`src/rtl/perceptron_sum_stage.sv`:
```
// Perceptron sum stage: per-slot signed dot product of weights with +/-1 history plus bias,
// in a two-stage valid/ready pipeline that can be flushed on a misprediction.
module perceptron_sum_stage #(
   parameter int THETA = 29
) (
   input  logic         i_fire,
   input  logic         rst,
   input  logic         i_valid,
   output logic         o_ready,
   input  logic [287:0] i_weights_288,
   input  logic [7:0]   i_ghr_8,
   input  logic         i_flush,
   output logic         o_valid,
   input  logic         i_ready,
   output logic [3:0]   o_predict_4,
   output logic [47:0]  o_sums_48,
   output logic [3:0]   o_lowConf_4,
   output logic [7:0]   o_ghr_8
);

   localparam logic signed [12:0] THETA_POS = 13'(THETA);
   localparam logic signed [12:0] THETA_NEG = -THETA_POS;

   logic       s1_valid_reg;
   logic       s2_valid_reg;
   logic [7:0] s1_ghr_reg;
   logic [7:0] s2_ghr_reg;

   logic s2_accept;
   logic s1_advance;
   logic s1_load;
   logic s2_load;

   // Handshake is purely combinational so a downstream stall propagates back in the same cycle.
   always_comb begin
      s2_accept  = !s2_valid_reg || i_ready;
      s1_advance = s1_valid_reg && s2_accept;
      o_ready    = (!s1_valid_reg || s2_accept) && !i_flush;
      s1_load    = i_valid && o_ready;
      s2_load    = s1_advance && !i_flush;
   end

   always_ff @(posedge i_fire or negedge rst) begin
      if (!rst) begin
         s1_valid_reg <= 1'b0;
         s2_valid_reg <= 1'b0;
         s1_ghr_reg   <= '0;
         s2_ghr_reg   <= '0;
      end else if (i_flush) begin
         s1_valid_reg <= 1'b0;
         s2_valid_reg <= 1'b0;
      end else begin
         if (s1_load) begin
            s1_valid_reg <= 1'b1;
            s1_ghr_reg   <= i_ghr_8;
         end else if (s1_advance) begin
            s1_valid_reg <= 1'b0;
         end

         if (s2_load) begin
            s2_valid_reg <= 1'b1;
            s2_ghr_reg   <= s1_ghr_reg;
         end else if (i_ready) begin
            s2_valid_reg <= 1'b0;
         end
      end
   end

   assign o_valid = s2_valid_reg;
   assign o_ghr_8 = s2_ghr_reg;

   genvar gi, gj;
   generate
      for (gi = 0; gi < 4; gi++) begin : g_slot
         logic signed [11:0] term [8];
         logic signed [11:0] bias_ext;
         logic signed [11:0] part_a_next;
         logic signed [11:0] part_b_next;
         logic signed [11:0] s1_part_a_reg;
         logic signed [11:0] s1_part_b_reg;
         logic signed [11:0] sum_next;
         logic signed [12:0] sum_wide;
         logic               lowconf_next;
         logic signed [11:0] s2_sum_reg;
         logic               s2_predict_reg;
         logic               s2_lowconf_reg;

         // A zero history bit negates the weight; 12 bits leave room for +128.
         for (gj = 0; gj < 8; gj++) begin : g_term
            logic [7:0]         w;
            logic signed [11:0] w_ext;
            assign w       = i_weights_288[gi*72 + gj*8 +: 8];
            assign w_ext   = {{4{w[7]}}, w};
            assign term[gj] = i_ghr_8[gj] ? w_ext : -w_ext;
         end

         assign bias_ext    = {{4{i_weights_288[gi*72 + 71]}}, i_weights_288[gi*72 + 64 +: 8]};
         assign part_a_next = term[0] + term[1] + term[2] + term[3];
         assign part_b_next = term[4] + term[5] + term[6] + term[7] + bias_ext;

         assign sum_next     = s1_part_a_reg + s1_part_b_reg;
         assign sum_wide     = {sum_next[11], sum_next};
         assign lowconf_next = (sum_wide >= THETA_NEG) && (sum_wide <= THETA_POS);

         always_ff @(posedge i_fire or negedge rst) begin
            if (!rst) begin
               s1_part_a_reg  <= '0;
               s1_part_b_reg  <= '0;
               s2_sum_reg     <= '0;
               s2_predict_reg <= 1'b0;
               s2_lowconf_reg <= 1'b0;
            end else begin
               if (s1_load) begin
                  s1_part_a_reg <= part_a_next;
                  s1_part_b_reg <= part_b_next;
               end
               if (s2_load) begin
                  s2_sum_reg     <= sum_next;
                  s2_predict_reg <= ~sum_next[11];
                  s2_lowconf_reg <= lowconf_next;
               end
            end
         end

         assign o_sums_48[gi*12 +: 12] = s2_sum_reg;
         assign o_predict_4[gi]        = s2_predict_reg;
         assign o_lowConf_4[gi]        = s2_lowconf_reg;
      end
   endgenerate

endmodule
```
`config.mk`:
```
export PLATFORM = ihp-sg13g2
export DESIGN_NAME = perceptron_sum_stage
export DESIGN_NICKNAME = d
export VERILOG_FILES = /design/src/rtl/perceptron_sum_stage.sv
export SDC_FILE = /design/constraint.sdc
export NUM_CORES = 1
export LEC_CHECK = 0
export ABC_AREA = 0
export BUFFER_PORTS_ARGS = -buffer_cell sg13g2_buf_2
export CAP_MARGIN = 20
export CORE_MARGIN = 25
export CORE_UTILIZATION = 56
export DETAILED_ROUTE_END_ITERATION = 7
export PLACE_DENSITY = 0.8
export SLEW_MARGIN = 20
export SYNTH_ARGS = -nofsm -noshare
export SYNTH_HDL_FRONTEND = slang
export SYNTH_SLANG_ARGS = --single-unit
```
`constraint.sdc`:
```
create_clock -name i_fire -period 2.4 [get_ports i_fire]
set_input_delay 0 -clock i_fire [delete_from_list [all_inputs] [get_ports i_fire]]
set_output_delay 0 -clock i_fire [all_outputs]
set_load 0.02 [all_outputs]
```
==> metrics.yaml, run 1 <==
status: "finished, violations left"
violations: "max-fanout violations"
ys_seq_area_share_pct: 18.1
drc_errors: 0
ctsHtreeMaxLevel: 5
cp_slowest_cell: "a221oi_1"
cts_tree: "built"
yosys_warnings: 1
die_w_um: 329
cp-start-kind: "flip-flop"
cts_made_buffers: 49
yosys.area_share.simple_pct: 27.6
rsz0062_at_grt: "true"
startpoint: "g_slot[2].s1_part_a_reg[0]$_DFFE_PN0P_"
synth_compound_area_share_pct: 18.9
max_freq_ghz: 0.423
hold_path.class: "in2reg"
path_delay_family: "compound AO/OA/AOI/OAI gates"
synthCells: 3737
largest_reg_flops: 48
drt_iter0_drc: 1454
routedWlPerCell_um: 24.8
r2r-start: "g_slot[2].s1_part_a_reg[0]$_DFFE_PN0P_"
grt_use_total_pct: 11.6
period_needed_ns: 2.36
antenna_left: 0
yosysTopAreaCell: "dfrbpq_1"
irDropWorstVdd_mv: 13.3
maxCapViolCount: 0
dp_hpwl_um: 85300
synth_xor_area_share_pct: 22.6
worstMarginPinSlew_ns: 0.407
syn_nets: 4038
vias_per_cell: 6.13
clock_skew_ns: 0.00615
required_ns: 2.57
dr.max_layer_used: "Metal5"
synth_comb_area_leader: "simple AND/OR/NAND/NOR gates"
portBuffers: 366
routedLengthmetal2_um: 51300
path_max_fanout: 5
synthesis.area_um2: 43700
drv_fanout: 1
synth_cell_types: 39
dr.pass1.iters: 4
synth_top_area_share_pct: 18.1
insertion_delay_ns: 0.29
fp.dieH_um: 329
clkSlewWorstSetupHoldPaths_ns: 0.02
nNetsFinal: 4346
grt_max_degree: 17
crit_buf_inv: 3
nFillCells: 4276
vias: 24800
path_cells: "a22oi_1, or3_1, nand3_1, a221oi_1, buf_1, o21ai_1, a21o_1, o21ai_1, buf_1, a21oi_2, a221oi_1, nor2_2, nor2_1, o21ai_1, a21oi_2, buf_2, a21o_1"
wl_metal3_um: 44600
core-area_um2: 77000
drt_wl_total_um: 100000
slew_headroom_pct: 83.8
area_growth_pct: 10.1
post-route-period-util_pct: 98.5
antenna_found_initial: 0
cts_root_buffer: "buf_16"
place_congestion: 0.569
wl_metal4_um: 4530
p_leak_nw: 2060
cts_sinks: 162
muxShareOfSynthArea_pct: 1.92
slew_violations: 0
critPathCaptureType: "flip-flop"
grt_pass1_vias: 23900
total_power_mw: 21.5
finalHoldViolCount: 0
syn_area_per_cell_um2: 11.7
powerDensity_nw_per_um2: 446
setup_viol: 0
cp_data_arrival_time_ns: 2.54
rows: 73
cpMostUsedCell: "o21ai_1"
grt_pass1_wl_um: 153000
hold_ws_ns: 0.0374
yosys_register_bits: 162
path_class: "reg2reg"
final_layout_size_suffix_gt1_share_pct: 12.3
antenna_cells: 0
io_pins: 367
cts_buffer_depth: 3
synth_area_leaders: "dfrbpq_1 (18%), xnor2_1 (18%), o21ai_1 (8.5%)"
well_tap_count: 0
hold_path_startpoint: "i_ready"
slowest_delay_ns: 0.21
die_area_um2: 109000
initial_core_util_pct: 56.8
globalRouteOverflowTotal: 0
fin_util_pct: 62.6
## timing repair
item | CTS | global route
gates resized for setup | 3 | 24
pin swaps | 5 | 42
endpoints found under the setup margin | 3 | 17
cloned | 0 | 0
setup buffers | 18 | 31
hold endpoints to repair | 2 | 0
hold buffers | 2 | 0
## cells in the final DEF, fill, tap and decap left out, drive strengths merged, types with 10 or more instances in the layout
master and instances:
inv 174, and3 24, or2 56, or3 38
nor4 55, nand2b 65, buf 734, nor2 358
and2 63, nand2 388, nand3 93, a221oi 44
a21o 66, and4 10, dfrbpq 162, nand4 57
a21oi 275, or4 10, xnor2 540, xor2 140
a22oi 50, nor2b 79, nand3b 12, nor3 95
mux2 42, o21ai 411
## layout make-up
cell class	instances	area, um2	share of cell area, %
sequential	162	7950	16.5
clock inverter	2	10.9	0.0226
clock buffer	49	2220	4.62
multi-input combinational	2973	31200	64.7
inverter	172	938	1.95
timing repair buffer	687	5870	12.2
## worst register-to-register path, stage delays in order, from the launching register on
cell and delay [ns]:
dfrbpq_2 0.19, a22oi_1 0.11, or3_1 0.15, nand3_1 0.11, a221oi_1 0.21, buf_1 0.13, o21ai_1 0.06, a21o_1 0.13
o21ai_1 0.18, buf_1 0.13, a21oi_2 0.09, a221oi_1 0.14, nor2_2 0.11, nor2_1 0.10, o21ai_1 0.11, a21oi_2 0.09
buf_2 0.13, a21o_1 0.08
## Yosys cell counts
master / n
nor2b_1: 79
inv_1: 172
nand3_1: 93
and4_2: 1
dfrbpq_1: 162
nand3b_1: 12
or2_2: 3
nor2_2: 4
nor3_2: 2
and3_1: 24
o21ai_1: 411
nand2b_1: 65
buf_2: 63
and4_1: 9
a21o_1: 66
a21oi_1: 270
buf_16: 5
nand4_1: 57
buf_8: 12
a22oi_1: 50
and2_2: 1
buf_4: 25
or2_1: 53
xnor2_1: 540
nor2_1: 354
and2_1: 62
a221oi_1: 44
nor4_2: 8
or3_1: 38
mux4_1: 2
buf_1: 325
nand2_1: 388
or4_1: 9
or4_2: 1
xor2_1: 140
mux2_1: 42
a21oi_2: 5
nor4_1: 47
nor3_1: 93
## final timing paths
kind | endpoint | slack (ns) | depth (start not counted)
worst max-delay path | g_slot[2].s2_sum_reg[11]$_DFFE_PN0P_ | 0.04 | 17
worst min-delay path | o_valid$_DFFE_PN0P_ | 0.04 | 4
worst max register to register | g_slot[2].s2_sum_reg[11]$_DFFE_PN0P_ | 0.04 | 17
worst min register to register | g_slot[1].s2_sum_reg[5]$_DFFE_PN0P_ | 0.28 | 2
max in group asynchronous | g_slot[2].s1_part_a_reg[10]$_DFFE_PN0P_ | 1.57 | 4
min in group asynchronous | g_slot[1].s2_sum_reg[8]$_DFFE_PN0P_ | 0.13 | 2
## routing by layer
layer	global-route usage, %	up-vias
Metal5	0	-
Metal4	0.142	6
Metal3	19.0	690
Metal2	28.4	11100
Metal1	-	13000
## power breakdown
part	switching, mW	total, mW	internal [mW]
Combinational	6.63	11.4	4.79
Clock	1.08	4.03	2.96
Sequential	0.789	6.01	5.22
Total	8.49	21.5	13.0
## cell families after synthesis
logic type / count (synthesis)
simple gates: 1403
compound gates: 846
xor+xnor: 680
buf+inv: 602
flops: 162
mux: 44
## per-stage QoR
stage	instances	TNS (ns)	cell area (um2)	worst slack [ns]
after floorplan	3737	0	43700	0.0381
after global placement	3948	0	45400	0.00815
after detailed placement	3948	-0.407	45400	-0.117
after CTS	4019	0	47900	0.0115
after global routing	4045	-0.353	48200	-0.0970
final	4045	0	48200	0.0357
No activity file was read; power rests on OpenSTA's default activity.
==> run 2, diff against run 1 <==
--- a/config.mk
+++ b/config.mk
@@ -8,7 +8,7 @@
 export ABC_AREA = 0
 export BUFFER_PORTS_ARGS = -buffer_cell sg13g2_buf_2
 export CAP_MARGIN = 20
-export CORE_MARGIN = 25
+export CORE_MARGIN = 24
 export CORE_UTILIZATION = 56
 export DETAILED_ROUTE_END_ITERATION = 7
 export PLACE_DENSITY = 0.8
==> run 2 against run 1 <==
  * The flow finishes with violations (max-fanout violations, negative setup slack)
  * Highest routed layer unchanged
  * Routed wire length up 1.3%
  * Sequential share of layout area about the same
  * Cell area is essentially flat
  * Critical endpoint is now g_slot[0].s2_lowconf_reg$_DFFE_PN0P_
  * Non-clock buffer count decreased by 1
  * Cell count about the same
  * Via count up 0.16%
  * Critical path type unchanged
  * Count of clock-buffer cells in the layout is the same
  * Largest cell class unchanged
  * Worst hold slack improved by 0.027 ns
  * Register-to-register slack got worse by 0.12 ns
==> metrics.yaml, run 2 (same netlist as run 1, synthesis figures left out) <==
grt_pass1_wl_um: 154000
cts_sinks: 162
routedWlPerCell_um: 25.2
final_layout_size_suffix_gt1_share_pct: 12.4
layout_commonest_cell: "xnor2_1"
hold_path.class: "in2reg"
whs_path_depth: 4
antenna_left: 0
place_inst: 3953
max_freq_ghz: 0.403
clkSlewWorstSetupHoldPaths_ns: 0.02
slowest_delay_ns: 0.23
cts_root_buffer: "buf_16"
antenna_cells: 0
grt_max_degree: 17
p_leak_nw: 2060
path_max_fanout: 6
dr.pass1.iters: 5
nNetsFinal: 4345
required_ns: 2.56
clock_skew_ns: 0.0109
slew_violations: 0
post-place-ws_ns: -0.0929
cp_data_arrival_time_ns: 2.65
worstMarginPinSlew_ns: 0.392
path_class: "reg2reg"
rsz0062_at_grt: "true"
final_cells: 4044
place_congestion: 0.588
insertion_delay_ns: 0.29
layout_common_cells: "xnor2_1 (540), o21ai_1 (411), buf_2 (390)"
irDropWorstVdd_mv: 14.6
violations: "max-fanout violations, negative setup slack"
area_growth_pct: 10.0
period_needed_ns: 2.48
grt_pass1_vias: 23800
path_cells: "nor2_2, o21ai_1, a21o_1, buf_1, buf_1, buf_1, buf_1, buf_1, buf_1, buf_1, buf_1, buf_1, buf_1, buf_1, o21ai_1, o21ai_1, o21ai_1, a221oi_1, nand2_1, nor4_2, nor3_1, a22oi_1"
well_tap_count: 0
globalRouteOverflowTotal: 0
vias_per_cell: 6.14
rows: 73
worstRegToRegCells: 22
slew_headroom_pct: 84.4
cts_buffer_depth: 3
status: "finished, violations left"
antenna_found_initial: 0
fin_ws_ns: -0.0839
cpMostUsedCell: "buf_1"
portBuffers: 366
drt_iter0_drc: 1509
die_w_um: 327
cts_tree: "built"
io_pins: 367
setup_viol: 1
finalSetupTns_ns: -0.0839
fp.dieH_um: 327
dp_hpwl_um: 86300
vias: 24800
nFillCells: 4339
drt_wl_total_um: 102000
drv_fanout: 1
die_area_um2: 107000
finalHoldViolCount: 0
drc_errors: 0
core-area_um2: 77100
initial_core_util_pct: 56.7
ctsHtreeMaxLevel: 5
powerDensity_nw_per_um2: 448
cts_made_buffers: 49
post-route-period-util_pct: 103
largest_reg_flops: 48
critPathCaptureType: "flip-flop"
cp-start-kind: "flip-flop"
cp_slowest_cell: "dfrbpq_2"
maxCapViolCount: 0
grt_use_total_pct: 11.9
==> run 2: cell types whose count changed in the layout (fill, tap and decap cells not counted), moves of 2 or more <==
cell,delta
buf_2,+5
buf_4,-5
buf_8,-2
nand2_1,-2
nand2_2,+2
nor2_1,-2
nor2_2,+2
==> run 2: per-stage QoR <==
step           instance area (um2)  hold WS, ns  utilization [%]  total power, mW
3_3_place_gp                 45400        0.146             58.9             16.8
4_1_cts                      47700       0.0102             61.9             21.2
3_5_place_dp                 45400        0.146             58.9             17.0
6_report                     48100       0.0639             62.4             21.6
5_1_grt                      48100       0.0508             62.4             23.0
2_1_floorplan                43700       0.0945                -             14.5
==> run 2: worst max-delay path: cells and delay by family, from the launching register on <==
family                 cells  cell delay (ns)
AOI/OAI and AO/OA          7             0.83
buffers and inverters     11             0.90
and+or+nand+nor            4             0.41
DFF                        1             0.23
==> run 2: routing by layer <==
layer | track usage, % | vias up | wire, um
Metal4 | 0.154 | 2 | 4620
Metal5 | 0 | - | 2
Metal3 | 20.0 | 723 | 46900
Metal1 | - | 13000 | -
Metal2 | 28.1 | 11100 | 50200
==> run 2: path summary, 6_finish.rpt <==
kind / startpoint / end / slack (ns)
setup / recovery: g_slot[0].s1_part_a_reg[1]$_DFFE_PN0P_ / g_slot[0].s2_lowconf_reg$_DFFE_PN0P_ / -0.08
hold / removal: i_weights_288[176] / g_slot[2].s1_part_b_reg[0]$_DFFE_PN0P_ / 0.06
setup reg to reg: g_slot[0].s1_part_a_reg[1]$_DFFE_PN0P_ / g_slot[0].s2_lowconf_reg$_DFFE_PN0P_ / -0.08
hold reg to reg: g_slot[0].s2_sum_reg[2]$_DFFE_PN0P_ / g_slot[0].s2_sum_reg[2]$_DFFE_PN0P_ / 0.28
max in group asynchronous: rst / g_slot[2].s1_part_b_reg[6]$_DFFE_PN0P_ / 1.56
min in group asynchronous: rst / g_slot[2].s2_sum_reg[7]$_DFFE_PN0P_ / 0.16
==> run 2: final cells by class <==
cell class	instances	area [um2]	area share (%)
inverters	172	938	1.95
repair buffers	686	5810	12.1
clock buffers	49	2220	4.62
multi-input cells	2973	31200	64.8
flip-flops and latches	162	7950	16.5
clock inverters	2	10.9	0.0226
==> run 2: power by group <==
| part | internal (mW) | switching [mW] |
|---|---|---|
| clock | 2.96 | 1.09 |
| combinational | 4.78 | 6.69 |
| sequential | 5.22 | 0.828 |
==> run 2: timing repair <==
action,CTS,global route
hold buffers,2,1
setup endpoints to repair,7,17
gates cloned,0,0
pin swaps,4,35
setup buffers,4,34
resized for setup,4,31
endpoints found under the hold margin,2,1
==> run 3, diff against run 2 <==
--- a/config.mk
+++ b/config.mk
@@ -9,9 +9,9 @@
 export BUFFER_PORTS_ARGS = -buffer_cell sg13g2_buf_2
 export CAP_MARGIN = 20
 export CORE_MARGIN = 24
-export CORE_UTILIZATION = 56
+export CORE_UTILIZATION = 60
 export DETAILED_ROUTE_END_ITERATION = 7
-export PLACE_DENSITY = 0.8
+export PLACE_DENSITY = 0.82
 export SLEW_MARGIN = 20
 export SYNTH_ARGS = -nofsm -noshare
 export SYNTH_HDL_FRONTEND = slang
==> constraint.sdc (replaced) <==
create_clock -name i_fire -period 3.1 [get_ports i_fire]
set_input_delay 0 -clock i_fire [delete_from_list [all_inputs] [get_ports i_fire]]
set_output_delay 0 -clock i_fire [all_outputs]
set_load 0.02 [all_outputs]
==> run 3 against run 2 <==
  * The flow finishes with violations (max-fanout violations)
  * Count of clock-buffer cells in the layout did not move
  * Cell count fell by 4.1%
  * Register-to-register slack better by 0.48 ns
  * Via count down 2.5%
  * Global-route usage increased by 0.23 points
  * Combinational power fell by 28%
  * Sequential cell count stayed put
  * Core utilization up 2.0 points
  * Routed wire length fell by 4.5%
  * Largest power group unchanged
  * Highest routed layer unchanged
==> metrics.yaml, run 3 (same netlist as run 1, synthesis figures left out) <==
status: "finished, violations left"
violations: "max-fanout violations"
nNetsFinal: 4179
portBuffers: 366
insertion_delay_ns: 0.37
die_w_um: 318
grt_pass1_vias: 23200
slew_headroom_pct: 85.1
antenna_left: 0
antenna_found_initial: 0
cts_made_buffers: 49
required_ns: 3.35
critPathCaptureType: "flip-flop"
post-route-period-util_pct: 87.3
vias_per_cell: 6.24
well_tap_count: 0
multi_input_area_um2: 31100
globalRouteOverflowTotal: 0
largest_reg_flops: 48
drc_errors: 0
fp.dieH_um: 318
finalHoldViolCount: 0
post-place-ws_ns: 0.357
grt_use_total_pct: 12.1
io_pins: 367
core-area_um2: 71400
fin_util_pct: 64.4
finalSetupTns_ns: 0
layout_commonest_cell: "xnor2_1"
path_class: "reg2reg"
post-cts-setup-buffers: 0
cts_root_buffer: "buf_8"
routedWlPerCell_um: 25.0
clock_skew_ns: 0.00741
period_needed_ns: 2.71
initial_core_util_pct: 61.3
path_max_fanout: 6
cts_tree: "built"
hold_path.class: "in2reg"
grt_max_degree: 17
final_layout_size_suffix_gt1_share_pct: 11.4
clkSlewWorstSetupHoldPaths_ns: 0.03
drt_iter0_drc: 1330
hold_ws_ns: 0.0187
dr.pass1.iters: 8
layout_common_cells: "xnor2_1 (540), o21ai_1 (411), nand2_1 (388)"
drt_wl_total_um: 97100
worstMarginPinSlew_ns: 0.373
max_freq_ghz: 0.369
area_growth_pct: 5.11
irDropWorstVdd_mv: 10.3
seqCellArea_um2: 7940
drv_fanout: 1
cp_data_arrival_time_ns: 2.96
rows: 70
rsz0062_at_grt: "false"
vias: 24200
nFillCells: 3930
setup_viol: 0
p_leak_nw: 1820
cts_sinks: 162
maxCapViolCount: 0
total_power_mw: 15.2
powerDensity_nw_per_um2: 330
fin_ws_ns: 0.393
place_congestion: 0.606
antenna_cells: 0
slew_violations: 0
cts_buffer_depth: 3
ctsHtreeMaxLevel: 5
grt_pass1_wl_um: 150000
dp_hpwl_um: 83700
die_area_um2: 101000
cp-start-kind: "flip-flop"
[run 3: cell count changes in the layout (fill, tap and decap cells not counted), sizes merged]
cell,before,now
dlygate4sd3,3,9
buf,732,560
[run 3: report_power, final]
part / total (mW) / switching [mW] / internal [mW]
Combinational: 8.29 / 4.88 / 3.41
Clock: 2.22 / 0.689 / 1.53
Sequential: 4.65 / 0.615 / 4.04
Total: 15.2 / 6.18 / 8.97
[run 3: critical path, stage by stage, from the launching register on]
cell and delay, ns:
dfrbpq_1 0.21, and2_1 0.15, a21oi_1 0.13, o21ai_1 0.26, a21oi_1 0.17, o21ai_1 0.17
a21oi_1 0.10, o21ai_1 0.19, nor2_1 0.11, o21ai_1 0.16, a21oi_1 0.13, a21o_1 0.15
a21oi_1 0.24, mux2_1 0.22, o21ai_1 0.09, a21o_1 0.09
[run 3: final cells by class]
type / instances / area share, %
timing repair buffer: 520 / 9.84
inverter: 172 / 2.04
sequential: 162 / 17.3
clock inverter: 2 / 0.0237
multi-input combinational: 2973 / 67.6
clock buffer: 49 / 3.27
[run 3: final timing paths]
check                                                  startpoint                                       to  slack (ns)  cells past startpoint
min in group asynchronous                                     rst      g_slot[0].s2_sum_reg[6]$_DFFE_PN0P_        0.05                      2
setup / recovery           g_slot[3].s1_part_a_reg[0]$_DFFE_PN0P_     g_slot[3].s2_lowconf_reg$_DFFE_PN0P_        0.39                     15
max in group asynchronous                                     rst  g_slot[1].s1_part_b_reg[10]$_DFFE_PN0P_        2.30                      5
hold reg to reg               g_slot[3].s2_sum_reg[6]$_DFFE_PN0P_      g_slot[3].s2_sum_reg[6]$_DFFE_PN0P_        0.28                      2
setup reg to reg           g_slot[3].s1_part_a_reg[0]$_DFFE_PN0P_     g_slot[3].s2_lowconf_reg$_DFFE_PN0P_        0.39                     15
hold / removal                                 i_weights_288[184]   g_slot[2].s1_part_b_reg[0]$_DFFE_PN0P_        0.02                      4
[run 3: per-stage QoR]
stage,instance area (um2),instances
5_1_grt,46000,3878
3_5_place_dp,44300,3818
2_1_floorplan,43700,3737
6_report,46000,3878
3_3_place_gp,44300,3818
4_1_cts,46000,3878
[run 3: routing by layer]
| metal | vias to the layer above | wire, um | GRT usage [%] |
|---|---|---|---|
| Metal1 | 12700 | - | - |
| Metal2 | 10900 | 48400 | 29.0 |
| Metal3 | 637 | 44500 | 20.2 |
| Metal4 | 15 | 4090 | 0.0956 |
| Metal5 | - | 99 | 0 |
[run 3: what timing repair did]
item	in CTS	in global routing
resized for setup	0	0
setup endpoints to repair	0	0
hold buffers	9	0
endpoints found under the hold margin	12	0
